File: config.mk
export PLATFORM = asap7
export DESIGN_NAME = cruise_btn_cond
export DESIGN_NICKNAME = d
export VERILOG_FILES = /design/src/rtl/cruise_pkg.sv /design/src/rtl/cruise_debounce.sv /design/src/rtl/cruise_btn_cond.sv
export SDC_FILE = /design/constraint.sdc
export NUM_CORES = 1
export LEC_CHECK = 0
export BUFFER_PORTS_ARGS = -buffer_cell BUFx4_ASAP7_75t_R
export CORE_UTILIZATION = 30
export CORNER = TC
export CTS_BUF_LIST = BUFx2_ASAP7_75t_R
export DETAILED_ROUTE_END_ITERATION = 10
export GPL_TIMING_DRIVEN = 0
export PLACE_DENSITY_LB_ADDON = 0.12
export REMOVE_ABC_BUFFERS = 1
export SLEW_MARGIN = 30
export SYNTH_ARGS = -nofsm -noshare
export SYNTH_HDL_FRONTEND = slang
export SYNTH_SLANG_ARGS = --single-unit
File: constraint.sdc
# times in ps, capacitances in fF
create_clock -name clk -period 220 [get_ports clk]
set_clock_uncertainty 5 [all_clocks]
set_input_delay 44 -clock clk [delete_from_list [all_inputs] [get_ports clk]]
set_output_delay 44 -clock clk [all_outputs]
set_load 0.5 [all_outputs]
File: src/rtl/cruise_pkg.sv
// ============================================================================
//  Module      : cruise_pkg
//  Description : Shared button indices and default timing for the cruise
//                button conditioner.
//  Revision    : 1.0 - initial release
// ============================================================================
`default_nettype none

package cruise_pkg;

   localparam int NUM_BTNS = 7;

   localparam int BTN_THROTTLE = 0;
   localparam int BTN_SET      = 1;
   localparam int BTN_ACCEL    = 2;
   localparam int BTN_COAST    = 3;
   localparam int BTN_CANCEL   = 4;
   localparam int BTN_RESUME   = 5;
   localparam int BTN_BRAKE    = 6;

   localparam int DB_CYCLES_DEF    = 4;
   localparam int STUCK_CYCLES_DEF = 200;

   typedef logic [NUM_BTNS-1:0] btn_vec_t;

endpackage

`default_nettype wire

File: src/rtl/cruise_debounce.sv
// ============================================================================
//  Module      : cruise_debounce
//  Description : One button channel: two-flop synchronizer, stability
//                counter, debounced level and rising-edge strobe.
//  Revision    : 1.0 - initial release
// ============================================================================
`default_nettype none

module cruise_debounce
   import cruise_pkg::*;
#(
   parameter int DB_CYCLES = DB_CYCLES_DEF
) (
   input  logic clk,
   input  logic reset,
   input  logic raw,
   output logic s2,
   output logic db,
   output logic rise
);

   localparam logic [7:0] c_db_target = 8'(DB_CYCLES);

   logic       r_s1;
   logic       r_s2;
   logic       r_db;
   logic       r_db_d;
   logic [7:0] r_cnt;
   logic [7:0] w_cnt_inc;

   assign w_cnt_inc = r_cnt + 8'd1;

   always_ff @(posedge clk) begin
      if (reset) begin
         r_s1   <= 1'b0;
         r_s2   <= 1'b0;
         r_db   <= 1'b0;
         r_db_d <= 1'b0;
         r_cnt  <= 8'd0;
      end else begin
         r_s1   <= raw;
         r_s2   <= r_s1;
         r_db_d <= r_db;
         // Any sample agreeing with the current level restarts qualification.
         if (r_s2 == r_db) begin
            r_cnt <= 8'd0;
         end else if (w_cnt_inc == c_db_target) begin
            r_db  <= r_s2;
            r_cnt <= 8'd0;
         end else begin
            r_cnt <= w_cnt_inc;
         end
      end
   end

   assign s2   = r_s2;
   assign db   = r_db;
   assign rise = r_db & ~r_db_d;

endmodule

`default_nettype wire

File: src/rtl/cruise_btn_cond.sv
// ============================================================================
//  Module      : cruise_btn_cond
//  Description : Conditions raw cruise-control buttons into debounced levels,
//                command pulses and a fast brake path. Optional stuck-button
//                detection is enabled by defining CRUISE_BTN_STUCK_DET_EN.
//  Revision    : 1.0 - initial release
// ============================================================================
`default_nettype none

module cruise_btn_cond
   import cruise_pkg::*;
#(
   parameter int DB_CYCLES    = DB_CYCLES_DEF,
   parameter int STUCK_CYCLES = STUCK_CYCLES_DEF
) (
   input  logic clk,
   input  logic reset,
   input  logic throttle_raw,
   input  logic set_raw,
   input  logic accel_raw,
   input  logic coast_raw,
   input  logic cancel_raw,
   input  logic resume_raw,
   input  logic brake_raw,
   output logic throttle,
   output logic accel,
   output logic coast,
   output logic set,
   output logic cancel,
   output logic resume,
   output logic brake,
   output logic btn_fault
);

   if (DB_CYCLES < 1 || DB_CYCLES > 255 ||
       STUCK_CYCLES < 2 || STUCK_CYCLES > 65535) begin : g_bad_param
      $error("cruise_btn_cond: DB_CYCLES or STUCK_CYCLES out of range");
   end

   btn_vec_t w_raw;
   btn_vec_t w_s2;
   btn_vec_t w_db;
   btn_vec_t w_rise;

   assign w_raw = {brake_raw, resume_raw, cancel_raw, coast_raw,
                   accel_raw, set_raw, throttle_raw};

   for (genvar gi = 0; gi < NUM_BTNS; gi++) begin : g_chan
      cruise_debounce #(
         .DB_CYCLES (DB_CYCLES)
      ) u_debounce (
         .clk   (clk),
         .reset (reset),
         .raw   (w_raw[gi]),
         .s2    (w_s2[gi]),
         .db    (w_db[gi]),
         .rise  (w_rise[gi])
      );
   end

   logic w_fault;
   logic w_stk_cancel;

`ifdef CRUISE_BTN_STUCK_DET_EN
   localparam logic [15:0] c_stuck_last = 16'(STUCK_CYCLES - 1);

   logic [15:0] r_stk_cnt [2];
   logic [1:0]  w_stk_db;
   logic        w_hit;
   logic        r_fault;
   logic        r_stk_cancel;

   assign w_stk_db = {w_db[BTN_RESUME], w_db[BTN_SET]};
   assign w_hit    = (w_stk_db[0] && (r_stk_cnt[0] == c_stuck_last)) ||
                     (w_stk_db[1] && (r_stk_cnt[1] == c_stuck_last));

   always_ff @(posedge clk) begin
      if (reset) begin
         r_stk_cnt[0] <= 16'd0;
         r_stk_cnt[1] <= 16'd0;
         r_fault      <= 1'b0;
         r_stk_cancel <= 1'b0;
      end else begin
         for (int i = 0; i < 2; i++) begin
            if (!w_stk_db[i])
               r_stk_cnt[i] <= 16'd0;
            else if (r_stk_cnt[i] != 16'hFFFF)
               r_stk_cnt[i] <= r_stk_cnt[i] + 16'd1;
         end
         // Fault latches; only its first occurrence raises a cancel.
         r_fault      <= r_fault | w_hit;
         r_stk_cancel <= w_hit & ~r_fault;
      end
   end

   assign w_fault      = r_fault;
   assign w_stk_cancel = r_stk_cancel;
`else
   assign w_fault      = 1'b0;
   assign w_stk_cancel = 1'b0;
`endif

   logic w_inhibit;
   logic w_both_dir;
   logic w_set_ok;

   assign brake      = w_s2[BTN_BRAKE] | w_db[BTN_BRAKE];
   assign cancel     = w_rise[BTN_CANCEL] | w_stk_cancel;
   assign w_inhibit  = brake | cancel;
   assign w_both_dir = w_db[BTN_ACCEL] & w_db[BTN_COAST];

   assign throttle   = w_db[BTN_THROTTLE];
   assign accel      = w_db[BTN_ACCEL] & ~w_both_dir & ~w_inhibit;
   assign coast      = w_db[BTN_COAST] & ~w_both_dir & ~w_inhibit;
   assign w_set_ok   = w_rise[BTN_SET] & ~w_inhibit & ~w_fault;
   assign set        = w_set_ok;
   assign resume     = w_rise[BTN_RESUME] & ~w_inhibit & ~w_fault & ~w_set_ok;
   assign btn_fault  = w_fault;

   logic w_unused;
   assign w_unused = &{1'b0, w_s2[BTN_BRAKE-1:0], w_rise[BTN_BRAKE],
                       w_rise[BTN_COAST], w_rise[BTN_ACCEL],
                       w_rise[BTN_THROTTLE]};

endmodule

`default_nettype wire

==> results of run 1 <==
[where the power goes]
| part | internal (mW) | total (mW) | switching (mW) |
|---|---|---|---|
| clock | 0.0521 | 0.203 | 0.151 |
| sequential | 0.430 | 0.433 | 0.00301 |
| combinational | 0.0164 | 0.0290 | 0.0126 |
| total | 0.499 | 0.665 | 0.166 |
[synth_stat cells, types with 2 or more instances]
library cell	count	area (um^2)
DFFHQNx1_ASAP7_75t_R	80	23.33
AND4x1_ASAP7_75t_R	25	2.552
AND2x2_ASAP7_75t_R	24	2.100
AND3x1_ASAP7_75t_R	22	1.925
OAI21x1_ASAP7_75t_R	21	2.449
XOR2x2_ASAP7_75t_R	20	3.208
NOR2x1_ASAP7_75t_R	19	1.662
OR3x1_ASAP7_75t_R	14	1.225
INVx1_ASAP7_75t_R	11	0.4811
NAND2x1_ASAP7_75t_R	11	0.9623
AND3x2_ASAP7_75t_R	10	1.021
BUFx6f_ASAP7_75t_R	8	1.166
NAND3x1_ASAP7_75t_R	7	1.123
OR2x2_ASAP7_75t_R	7	0.6124
OR5x1_ASAP7_75t_R	7	0.8165
BUFx2_ASAP7_75t_R	6	0.4374
OA211x2_ASAP7_75t_R	6	0.6998
OR4x1_ASAP7_75t_R	5	0.5103
AND2x4_ASAP7_75t_R	4	0.5832
AO21x1_ASAP7_75t_R	4	0.3499
AOI211x1_ASAP7_75t_R	4	0.6998
AND5x1_ASAP7_75t_R	3	0.3499
BUFx3_ASAP7_75t_R	2	0.1750
XNOR2x2_ASAP7_75t_R	2	0.3208
XOR2x1_ASAP7_75t_R	2	0.3499
[worst max-delay path, stage by stage (launching register included)]
cell and delay, ps:
DFFHQNx1_ASAP7_75t_R 64, NAND2x1_ASAP7_75t_R 16, AOI21x1_ASAP7_75t_R 24, AND4x1_ASAP7_75t_R 38
BUFx4f_ASAP7_75t_R 19
[worst min-delay path by stage]
stage	startpoint	end	slack (ps)	depth (start not counted)
after floorplan	reset	g_chan[0].u_debounce.s2$_SDFF_PP0_	34	1
after global placement	g_chan[4].u_debounce.r_s1$_SDFF_PP0_	g_chan[4].u_debounce.s2$_SDFF_PP0_	44	1
after detailed placement	g_chan[4].u_debounce.r_s1$_SDFF_PP0_	g_chan[4].u_debounce.s2$_SDFF_PP0_	44	1
after CTS	throttle_raw	g_chan[0].u_debounce.r_s1$_SDFF_PP0_	2	3
after global routing	coast_raw	g_chan[3].u_debounce.r_s1$_SDFF_PP0_	0.03	3
final	coast_raw	g_chan[3].u_debounce.r_s1$_SDFF_PP0_	9	3
[final cells by class]
class | count | area (um^2)
fill | 744 | 105.6
multi-input combinational | 220 | 24.19
sequential | 80 | 23.40
timing repair buffer | 60 | 5.482
tap | 94 | 2.741
clock buffer | 9 | 0.6561
inverter | 12 | 0.5395
clock inverter | 7 | 0.4666
tie | 1 | 0.04374
[registers in the layout, indices dropped and copies added, names as in the netlist]
name / count
g_chan.u_debounce.r_cnt: 56
g_chan.u_debounce.r_db_d: 3
g_chan.u_debounce.r_s1: 7
g_chan.u_debounce.s2: 7
g_chan.u_debounce.db: 7
[metrics by stage]
step                utilization  setup slack, ps
floorplan                     -           -8.234
global placement         0.3208           -27.08
detailed placement       0.3208           -29.27
CTS                      0.3420           -68.33
global route             0.3527           -78.68
finish                   0.3527           -56.72
[repair_timing]
item / CTS / global route
setup buffers: 17 / 14
gates resized for setup: 12 / 5
setup endpoints to repair: 17 / 18
pin swaps: 6 / 4
hold endpoints to repair: 9 / 6
hold buffers: 8 / 6
[per-layer routing]
layer  up-vias  share of wire  wire length (um)
M6           0              0                 0
M2        1644           0.44               321
M5           0          0.037                27
M3          89           0.48               353
M7           -              0                 0
M4          27          0.044                32
M1        1257              -                 -
[kinds of logic after synthesis]
group | after synthesis | synth area share
compound gates | 37 | 0.09099
simple gates | 159 | 0.3157
flops | 80 | 0.4681
other cells | 1 | 0.0008777
buf+inv | 28 | 0.04652
xor+xnor | 24 | 0.07782
==> run summary, run 1 <==
STA classifies the critical path startpoint as a flop. The number of primary I/O pins is 17. Dividing the detail-routed wire length by the instance count gives 1.522 um. Of all flip-flops after synthesis, the portion carrying an async set or reset was 0. 0 antenna diodes ended up in the layout. The count of endpoints failing hold in the final timing report came out at 0. The final number of setup-violating endpoints is 7. Dividing the final minimum period by the clock period gives 1.258. The setup TNS came out at -237.7 ps. The maximum fanout count along the critical path is 4.

Of the synthesized area, sequential elements account for 0.4681. The worst register-to-register path begins at g_chan[6].u_debounce.r_cnt[0]$_SDFF_PP0_. A synthesized cell averages between 0.15 and 0.2 um^2. The total routing usage reported by global routing is 0.04213. The top cell types in the final layout, fill and taps aside, are 75 x DFFHQNx1_ASAP7_75t_R, 30 x BUFx3_ASAP7_75t_R, 25 x AND4x1_ASAP7_75t_R. The headroom to the max-slew limit came out at 0.7414. The worst register-to-register path has a depth of 3. The number of nets with antenna violations after routing is 0. The sum of overflow across all layers after global routing is 0. The tool flagged a number of max-cap violations equal to 0.

The global routing M3 resource utilization is 0.07812. Counting the buffers created by CTS gives 9. The routability congestion estimate from global placement came out at between 0.4 and 0.5. The cell area after placement is 52.33 um^2. The die is 14.89 um tall. The cell row count came out at 47.

The share of final-layout standard cells stronger than drive strength 1 came out at 0.4113. The clock drives 80 sinks. The via count of the first global-routing pass is between 2000 and 3000.

The count of input and output buffers is 15. The post-synthesis instance total is 329. In the final design database the tool counted 393 nets. The netlist area before placement is 49.83 um^2. The most critical setup path has its startpoint at g_chan[6].u_debounce.db$_SDFFE_PP0P_. The routed layout has roughly 3000 vias.

The cell sitting at the root of the clock tree is a BUFx2_ASAP7_75t_R. The register-to-register setup slack came out at -1 ps. Power comes to roughly 0.67 mW. The total non-filler cell area in the finished layout is 57.52 um^2. The M4 global-route usage came out at 0.01516. The library cell used most frequently in the layout, excluding fill and tap cells, is DFFHQNx1_ASAP7_75t_R. The area of the die came out at 221.7 um^2. The highest clock rate is approximately 3.6 GHz.

The worst voltage drop across the vdd grid is about 2300 uV. The die width is between 10 and 15 um. After the first detailed-routing iteration, the DRC count stood at 63.

In the routed layout, each cell is associated on average with a via count of 6.246. The total of warnings raised by yosys is 1. Relative to the synthesized area, the layout overhead comes to 15.42%. The path class of the tightest hold or removal check is input pin to flop. The number of H-tree levels came out at 3.

The category of the critical setup timing path is flop to primary output. For the pin with the worst max-slew slack, the measured transition is 82.76 ps. The number of buffers between clock root and the deepest sink came out at 2.

Power spread over the standard cell area amounts to between 10000 and 15000 mW/mm^2. Following the worst setup path forward leads to its endpoint at resume. The clock latency on the worst-skew pair is 68 ps. The count of cells in the finished layout, fillers not included, comes to 483.

After detailed routing, the number of remaining DRC violations is 0. The count of unique library cells instantiated by Yosys came out at 30. In the post-route analysis, the smallest setup slack over all paths is -56.72 ps. Among all flip-flop cells after synthesis, the most frequent one is DFFHQNx1_ASAP7_75t_R. The flow ran to the end, but the final reports show violations. The effective utilization at floorplan is 0.3056. The placed wire-length estimate came out at 475.4 um. The final-layout worst hold slack is 9.215 ps.

The flop and latch count out of synthesis is 80. The final reports fail on negative setup slack. TritonCTS built the clock tree. The pin count of the biggest net entering global routing came out at 21. The standard cell core area is 163.1 um^2. The first global-routing pass estimated 1.214 mm of wire. The endpoint arrival time on the critical path is approximately 230 ps. STA classifies the critical path endpoint as a primary output. The global routing stage identified its most utilized layer as M2. The leakage power of the design came out at 56.23 nW.

The M2 usage in global routing is 0.09249. The first-pass iteration count of the detailed router came out at 3. The max-slew violation total from the final report was 0.

Data on the critical path is required at its endpoint by 171 ps. Setup repair after global routing could not meet its margin everywhere. The final critical path time including I/O delays and setup is 276.7 ps. The worst register-to-register path ends at g_chan[6].u_debounce.r_cnt[7]$_SDFF_PP0_. After detailed placement, the design holds a cell count of around 420. The aggregate routed wire length came out at 735 um. The clock input transition at the sequential cells of the worst setup and hold paths came out at 40 ps.
(Power assumes the default switching activity.)
==> run 2, diff against run 1 <==
--- a/config.mk
+++ b/config.mk
@@ -11,6 +11,7 @@
 export CTS_BUF_LIST = BUFx2_ASAP7_75t_R
 export DETAILED_ROUTE_END_ITERATION = 10
 export GPL_TIMING_DRIVEN = 0
+export HOLD_SLACK_MARGIN = 6.0
 export PLACE_DENSITY_LB_ADDON = 0.12
 export REMOVE_ABC_BUFFERS = 1
 export SLEW_MARGIN = 30
==> constraint.sdc (replaced) <==
# times in ps, capacitances in fF
create_clock -name clk -period 260 [get_ports clk]
set_clock_uncertainty 5 [all_clocks]
set_input_delay 52 -clock clk [delete_from_list [all_inputs] [get_ports clk]]
set_output_delay 52 -clock clk [all_outputs]
set_load 0.5 [all_outputs]
==> run summary, run 2 (synthesized netlist as in run 1, its figures left out) <==
The required time at the worst-slack endpoint is 203 ps. Clock tree synthesis selected as its root buffer the cell BUFx2_ASAP7_75t_R. STA classifies the critical path endpoint as a primary output. The sum of routed wire segments on M2 came out at 310 um.

The final standard cell utilization of the core is 0.3364. Setup repair after global routing could not meet its margin everywhere. The final reports fail on negative setup slack. From synthesis to final layout, the design area changed by 10.09%.

The sum of overflow across all layers after global routing is 0. The flow ran to the end, but the final reports show violations. The sum of M3 wire segment lengths after detailed routing is 330 um.

The share of final-layout standard cells stronger than drive strength 1 came out at 0.3435. The total routing usage reported by global routing is 0.04120. The final critical path time including I/O delays and setup is 284.9 ps. The detail-routed net length per standard cell is between 1.5 and 2 um.

The non-filler instance count after layout came out at between 400 and 500. The library cell used most frequently in the layout, excluding fill and tap cells, is DFFHQNx1_ASAP7_75t_R. The clock input transition at the sequential cells of the worst setup and hold paths came out at roughly 43 ps.

The effective utilization at floorplan is 0.3056. The first routing iteration left 67 violations. After legalization and detailed placement, the total HPWL measured 475.4 um. The final number of setup-violating endpoints is 4. The flip-flop count of the largest register, all copies and words added is 56.

The register-to-register setup slack is 16 ps. The worst hold path passes through 3 cells. TritonCTS built the clock tree. The worst voltage drop across the vdd grid is 1990 uV. The pin count of the biggest net entering global routing is 21.

The antenna diode count is 0. The overall power of the completed layout came out at 0.5609 mW. The final cycle utilization of the critical path is 1.096.

The endpoint arrival time on the critical path came out at 228 ps. In this run the most critical hold path is launched from brake_raw. For this run, the post-layout net count is 365.

Buffers placed on the I/O ports in this run total 15. The cell row count came out at 47. The standard cell core area is 163.1 um^2. The number of primary I/O pins is 17.

The global-route wire length before repair came out at 1.181 mm. The highest clock rate is 3.510 GHz. The number of vias per cell after detailed routing is 6.319. In this run the static leakage power is between 40 and 50 nW. After layout, the worst setup slack is -24.94 ps. The number of H-tree levels is 3. The via count of the first global-routing pass is ~2600. The congestion estimate from routability-driven global placement came to 0.4994. The floorplan die height came out at 14.89 um.

The headroom to the max-slew limit is 0.7412. The number of nets with antenna violations after routing is 0. For hold timing, the worst endpoint is g_chan[6].u_debounce.r_s1$_SDFF_PP0_.

The power per cell area came out at 10220 mW/mm^2. The clock latency on the worst-skew pair came out at 68 ps. The die covers 221.7 um^2. The maximum fanout count along the critical path is 4. For this block, the via count after detailed routing is 2875. The startpoint of the lowest-slack register-to-register path is g_chan[2].u_debounce.r_cnt[0]$_SDFF_PP0_. The number of clock sinks came out at 80. The number of fill cells in the layout is 712. STA classifies the critical path startpoint as a flop.

The slew at the pin closest to its max-slew limit is roughly 83 ps. The die width came out at ~15 um. The total CTS buffers came out at 9. More flip-flops sit in one register than any other, and that register is g_chan.u_debounce.r_cnt. On the final layout, the worst hold slack is 14.58 ps. Across the run, the number of max-cap violations was 0. The number of cells on the worst reg-to-reg path came out at 3. For this run, design rule violations remaining after detail routing come to 0. The first-pass iteration count of the detailed router came out at 3. The worst min-delay path category is input pin to flop.

The amount of wire on M4 after detailed routing is 32 um. The number of buffers between clock root and the deepest sink is 2. The instance count after placement with tap cells included came out at 422. The worst register-to-register path ends at g_chan[2].u_debounce.r_cnt[5]$_SDFF_PP0_. The max-slew violation total from the final report came out at 0.

By startpoint and endpoint, the worst setup path is classified as flop to primary output. For this block, the routed nets add up to 701 um of wire. In the layout the commonest cells are 80 x DFFHQNx1_ASAP7_75t_R, 25 x AND4x1_ASAP7_75t_R, 24 x AND2x2_ASAP7_75t_R. The count of endpoints failing hold in the final timing report was 0.
run 2: changes by cell type in the layout (fill, tap and decap cells not counted), sizes merged:
cell,delta
BUF,-28
run 2: worst max-delay path by stage:
stage / startpoint / to / depth (start not counted)
finish: g_chan[6].u_debounce.db$_SDFFE_PP0P_ / resume / 4
CTS: g_chan[6].u_debounce.db$_SDFFE_PP0P_ / resume / 4
detailed placement: reset / g_chan[3].u_debounce.r_cnt[2]$_SDFF_PP0_ / 4
global route: g_chan[6].u_debounce.db$_SDFFE_PP0P_ / resume / 4
global placement: reset / g_chan[3].u_debounce.r_cnt[2]$_SDFF_PP0_ / 4
floorplan: g_chan[2].u_debounce.r_cnt[0]$_SDFF_PP0_ / g_chan[2].u_debounce.r_cnt[5]$_SDFF_PP0_ / 3
run 2: worst max-delay path, cell delays in order, from the launching register on:
cell	delay, ps
DFFHQNx1_ASAP7_75t_R	64
NAND2x1_ASAP7_75t_R	16
AOI21x1_ASAP7_75t_R	24
AND4x1_ASAP7_75t_R	38
BUFx4f_ASAP7_75t_R	19
run 2: power breakdown:
group          internal, mW  switching (mW)  total, mW
Sequential            0.364         0.00361      0.368
Combinational        0.0125         0.00923     0.0217
Clock                0.0441           0.128      0.172
run 2: cell type report:
type / instances / area [um^2] / share of cell area
multi-input cells: 220 / 24.14 / 0.4401
repair buffers: 32 / 2.945 / 0.05368
tie cells: 1 / 0.04374 / 0.0007972
flip-flops and latches: 80 / 23.33 / 0.4252
clock inverters: 7 / 0.4666 / 0.008504
well taps: 94 / 2.741 / 0.04996
clock buffers: 9 / 0.6561 / 0.01196
inverters: 12 / 0.5395 / 0.009833
run 2: per-layer routing:
layer  vias up  share of wire  global-route usage
M7           -              0                   0
M6           0              0                   0
M5           0          0.039             0.02128
M4          27          0.046             0.01481
M3          85           0.47             0.07487
M2        1562           0.44             0.09184
M1        1201              -                   -
run 2: per-stage QoR:
| step | setup TNS [ps] | worst slack, ps | cell area, um^2 |
|---|---|---|---|
| 2_1_floorplan | 0 | 31.77 | 48.06 |
| 3_3_place_gp | 0 | 4.921 | 52.33 |
| 3_5_place_dp | 0 | 2.726 | 52.33 |
| 4_1_cts | -118.2 | -36.33 | 54.38 |
| 5_1_grt | -164.5 | -46.68 | 54.86 |
| 6_report | -74.72 | -24.94 | 54.86 |
run 2: timing repair:
| action | 4_1_cts | 5_1_grt |
|---|---|---|
| hold buffers | 7 | 6 |
| pin swaps | 3 | 3 |
| setup buffers | 4 | 0 |
| endpoints found under the setup margin | 6 | 6 |
| gates resized for setup | 5 | 2 |
| hold endpoints to repair | 7 | 8 |
==> run 3, diff against run 2 <==
--- a/config.mk
+++ b/config.mk
@@ -5,6 +5,7 @@
 export SDC_FILE = /design/constraint.sdc
 export NUM_CORES = 1
 export LEC_CHECK = 0
+export ABC_AREA = 1
 export BUFFER_PORTS_ARGS = -buffer_cell BUFx4_ASAP7_75t_R
 export CORE_UTILIZATION = 30
 export CORNER = TC
==> run summary, run 3 <==
Timing analysis after detailed placement gives a worst setup slack of -72.72 ps. The internal power of the cells is between 0.4 and 0.5 mW. The worst min-delay path category is input pin to flop. The flow ran to the end, but the final reports show violations.

The total routing usage reported by global routing is 0.04544. The total net switching power is 0.1525 mW. The count of endpoints failing hold in the final timing report came to 0.

The amount of wire on M4 after detailed routing came out at between 40 and 50 um. The final cycle utilization of the critical path came out at 1.184. Entering global routing, the biggest net connects 21 pins. The via count of the first global-routing pass came out at 3396. For the worst setup path, the data arrival time is 251 ps. The placed instances occupy a cell area of 62.37 um^2.

The total CTS buffers came out at 9. In the synthesized netlist the async set-or-reset flop fraction comes to 0. The number of max-cap violations came out at 0. The category of the critical setup timing path is flop to primary output. The clock input transition at the sequential cells of the worst setup and hold paths is 46 ps. TritonCTS built the clock tree. The library cells used most frequently in the layout, excluding fill and tap cells, are 79 x BUFx3_ASAP7_75t_R, 75 x DFFHQNx1_ASAP7_75t_R, 68 x NOR2x1_ASAP7_75t_R.

The standard cell core area came out at around 190 um^2. The final route contains 3544 vias. Timing would allow up to 3.248 GHz. The sum of overflow across all layers after global routing came out at 0. The routability congestion estimate from global placement came out at 0.5184. The cell row count is 51.

After routing the design area is around 73 um^2. The power share of the sequential group came out at 0.633. The power per cell area is 7878 mW/mm^2. The count of input and output buffers came out at 15. The average instance in the mapped netlist occupies approximately 0.14 um^2. The longest clock path from root to sink contains 2 buffers. The number of primary I/O pins came out at 17. The final critical path time including I/O delays and setup is 307.9 ps. The required time at the worst-slack endpoint is 203 ps. The worst setup slack after layout came out at -47.88 ps.

The die width came out at 15.92 um. By area the synthesized netlist is led by DFFHQNx1_ASAP7_75t_R 40%, NOR2x1_ASAP7_75t_R 10%, NOR3x1_ASAP7_75t_R 6.9%. The share of total power dissipated in combinational logic is 0.048.

At the pin with the least slew margin, the transition time is 168.3 ps. The detailed-route DRC error count came out at 0. The max-slew violation total from the final report came out at 0.

The first-pass iteration count of the detailed router is 2. The clock latency on the worst-skew pair is 70 ps. The area of the die came out at between 200 and 300 um^2. The aggregate routed wire length is 876 um. The first global-routing pass estimated 1.472 mm of wire. Setup violations remaining at the end of the flow were counted as 5. DFFHQNx1_ASAP7_75t_R is the most common cell in the netlist. The area share of the leading cell type in the synthesized netlist is 0.4011.

The final reports fail on negative setup slack. The sum of M3 wire segment lengths after detailed routing came out at 451 um. At the end of the flow, the number of nets in the layout was 548. The clock net in this run drives a total of 80 sinks. Once detailed placement completed, the half-perimeter wirelength came to 573.7 um. The detail-routed net length per standard cell is approximately 1.4 um. The count of unique library cells instantiated by Yosys is 24.

Setup repair after global routing could not meet its margin everywhere. The headroom to the max-slew limit is 0.4740. The floorplan die height came out at 15.92 um. The area growth from synthesis to layout came out at 26.30%.

Ranked by instance count, the synthesized netlist is headed by 80 x DFFHQNx1_ASAP7_75t_R, 68 x NOR2x1_ASAP7_75t_R, 41 x NAND2x1_ASAP7_75t_R. The total of warnings raised by yosys came out at 1. The library cell used most frequently in the layout, excluding fill and tap cells, is BUFx3_ASAP7_75t_R. For this run, the leading register cell type out of synthesis is DFFHQNx1_ASAP7_75t_R. Dividing the detail-routed via count by the number of cells gives around 5.5. The number of H-tree levels came out at 3.

The effective utilization at floorplan came out at 0.3043. The share of the Yosys chip area taken by registers is 0.4011. The share of final-layout standard cells stronger than drive strength 1 came out at 0.4559. The sum of routed wire segments on M2 came out at 361 um. The worst setup path is launched from a flop.

The register with the most flip-flops in the layout has 56 of them. The worst-case IR drop observed on VDD is 2780 uV. Of the total power, the share spent switching nets is 0.2636. Ranked by flip-flop count, first place goes to g_chan.u_debounce.r_cnt.

The worst setup path is captured at a primary output. The leakage power of the design is 74.84 nW. The post-synthesis instance total is 416.

The clock network power share is 0.319. The detail route stage leaves a number of antenna-violating nets equal to 0. Along the worst path, the maximum fanout reaches 4. The DRC violation total after the first TritonRoute iteration is a little over 40. The tree is rooted in a BUFx2_ASAP7_75t_R. Summing every instance area after synthesis gives 58.16 um^2. 0 antenna diodes ended up in the layout. The flop and latch count out of synthesis came out at 80. The largest total area in the synthesized netlist belongs to DFFHQNx1_ASAP7_75t_R.
## run 3: critical path, stage by stage, from the launching register on
cell and delay, ps:
DFFHQNx1_ASAP7_75t_R 75, NOR2x1_ASAP7_75t_R 23, NOR2x1_ASAP7_75t_R 24, AND4x1_ASAP7_75t_R 39
BUFx4f_ASAP7_75t_R 20
## run 3: final cells by class
type / count / area [um^2]
multi-input cells: 295 / 33.30
well taps: 102 / 2.974
repair buffers: 116 / 10.82
clock inverters: 7 / 0.5832
inverters: 36 / 1.677
fillers: 927 / 117.6
clock buffers: 9 / 0.6561
tie cells: 1 / 0.04374
flip-flops and latches: 80 / 23.40
## run 3: repair_timing
action,in CTS,in global routing
endpoints found under the setup margin,53,54
resized for setup,14,8
endpoints found under the hold margin,17,5
pin swaps,39,38
setup buffers,49,40
hold buffers,8,5
## run 3: power groups by stage
stage / logic [mW] / clock network, mW / registers (mW)
after floorplan: 0.0142 / 0 / 0.383
after global placement: 0.0206 / 0 / 0.384
after detailed placement: 0.0207 / 0 / 0.384
after CTS: 0.0261 / 0.194 / 0.366
after global routing: 0.0292 / 0.207 / 0.367
final: 0.0276 / 0.185 / 0.366
## run 3: path summary, 6_finish.rpt
| kind | depth (start not counted) | slack [ps] | to | from |
|---|---|---|---|---|
| min | 3 | 16 | g_chan[0].u_debounce.r_s1$_SDFF_PP0_ | throttle_raw |
| min reg2reg | 1 | 43 | g_chan[3].u_debounce.s2$_SDFF_PP0_ | g_chan[3].u_debounce.r_s1$_SDFF_PP0_ |
| max reg2reg | 9 | 5 | g_chan[3].u_debounce.db$_SDFFE_PP0P_ | g_chan[3].u_debounce.r_cnt[3]$_SDFF_PP0_ |
| max | 4 | -48 | resume | g_chan[4].u_debounce.db$_SDFFE_PP0P_ |
## run 3: logic make-up after synthesis
group	after synthesis	synth area share
and+or+nand+nor	210	0.3836
other	1	0.0007521
AOI/OAI and AO/OA	64	0.1228
xor gates and xnor gates	21	0.05791
DFF	80	0.4011
buffers and inverters	40	0.03384
## run 3: layer usage
layer  share of wire  GRT usage
M3              0.51    0.09059
M6                 0          0
M7                 0          0
M4             0.051    0.02130
M2              0.41    0.09542
M5             0.021    0.01474
## run 3: stage by stage
| stage | instances | utilization | power (mW) | hold WS [ps] | TNS (ps) |
|---|---|---|---|---|---|
| final | 646 | 0.3844 | 0.5787 | 15.76 | -179.0 |
| after detailed placement | 529 | 0.3264 | 0.4045 | 44.12 | -2957 |
| after CTS | 602 | 0.3617 | 0.5866 | 6.983 | -236.6 |
| after global routing | 646 | 0.3844 | 0.6025 | 6.038 | -307.8 |
| after global placement | 529 | 0.3264 | 0.4043 | 43.99 | -2912 |
| after floorplan | 412 | - | 0.3977 | 42.50 | -1.406 |
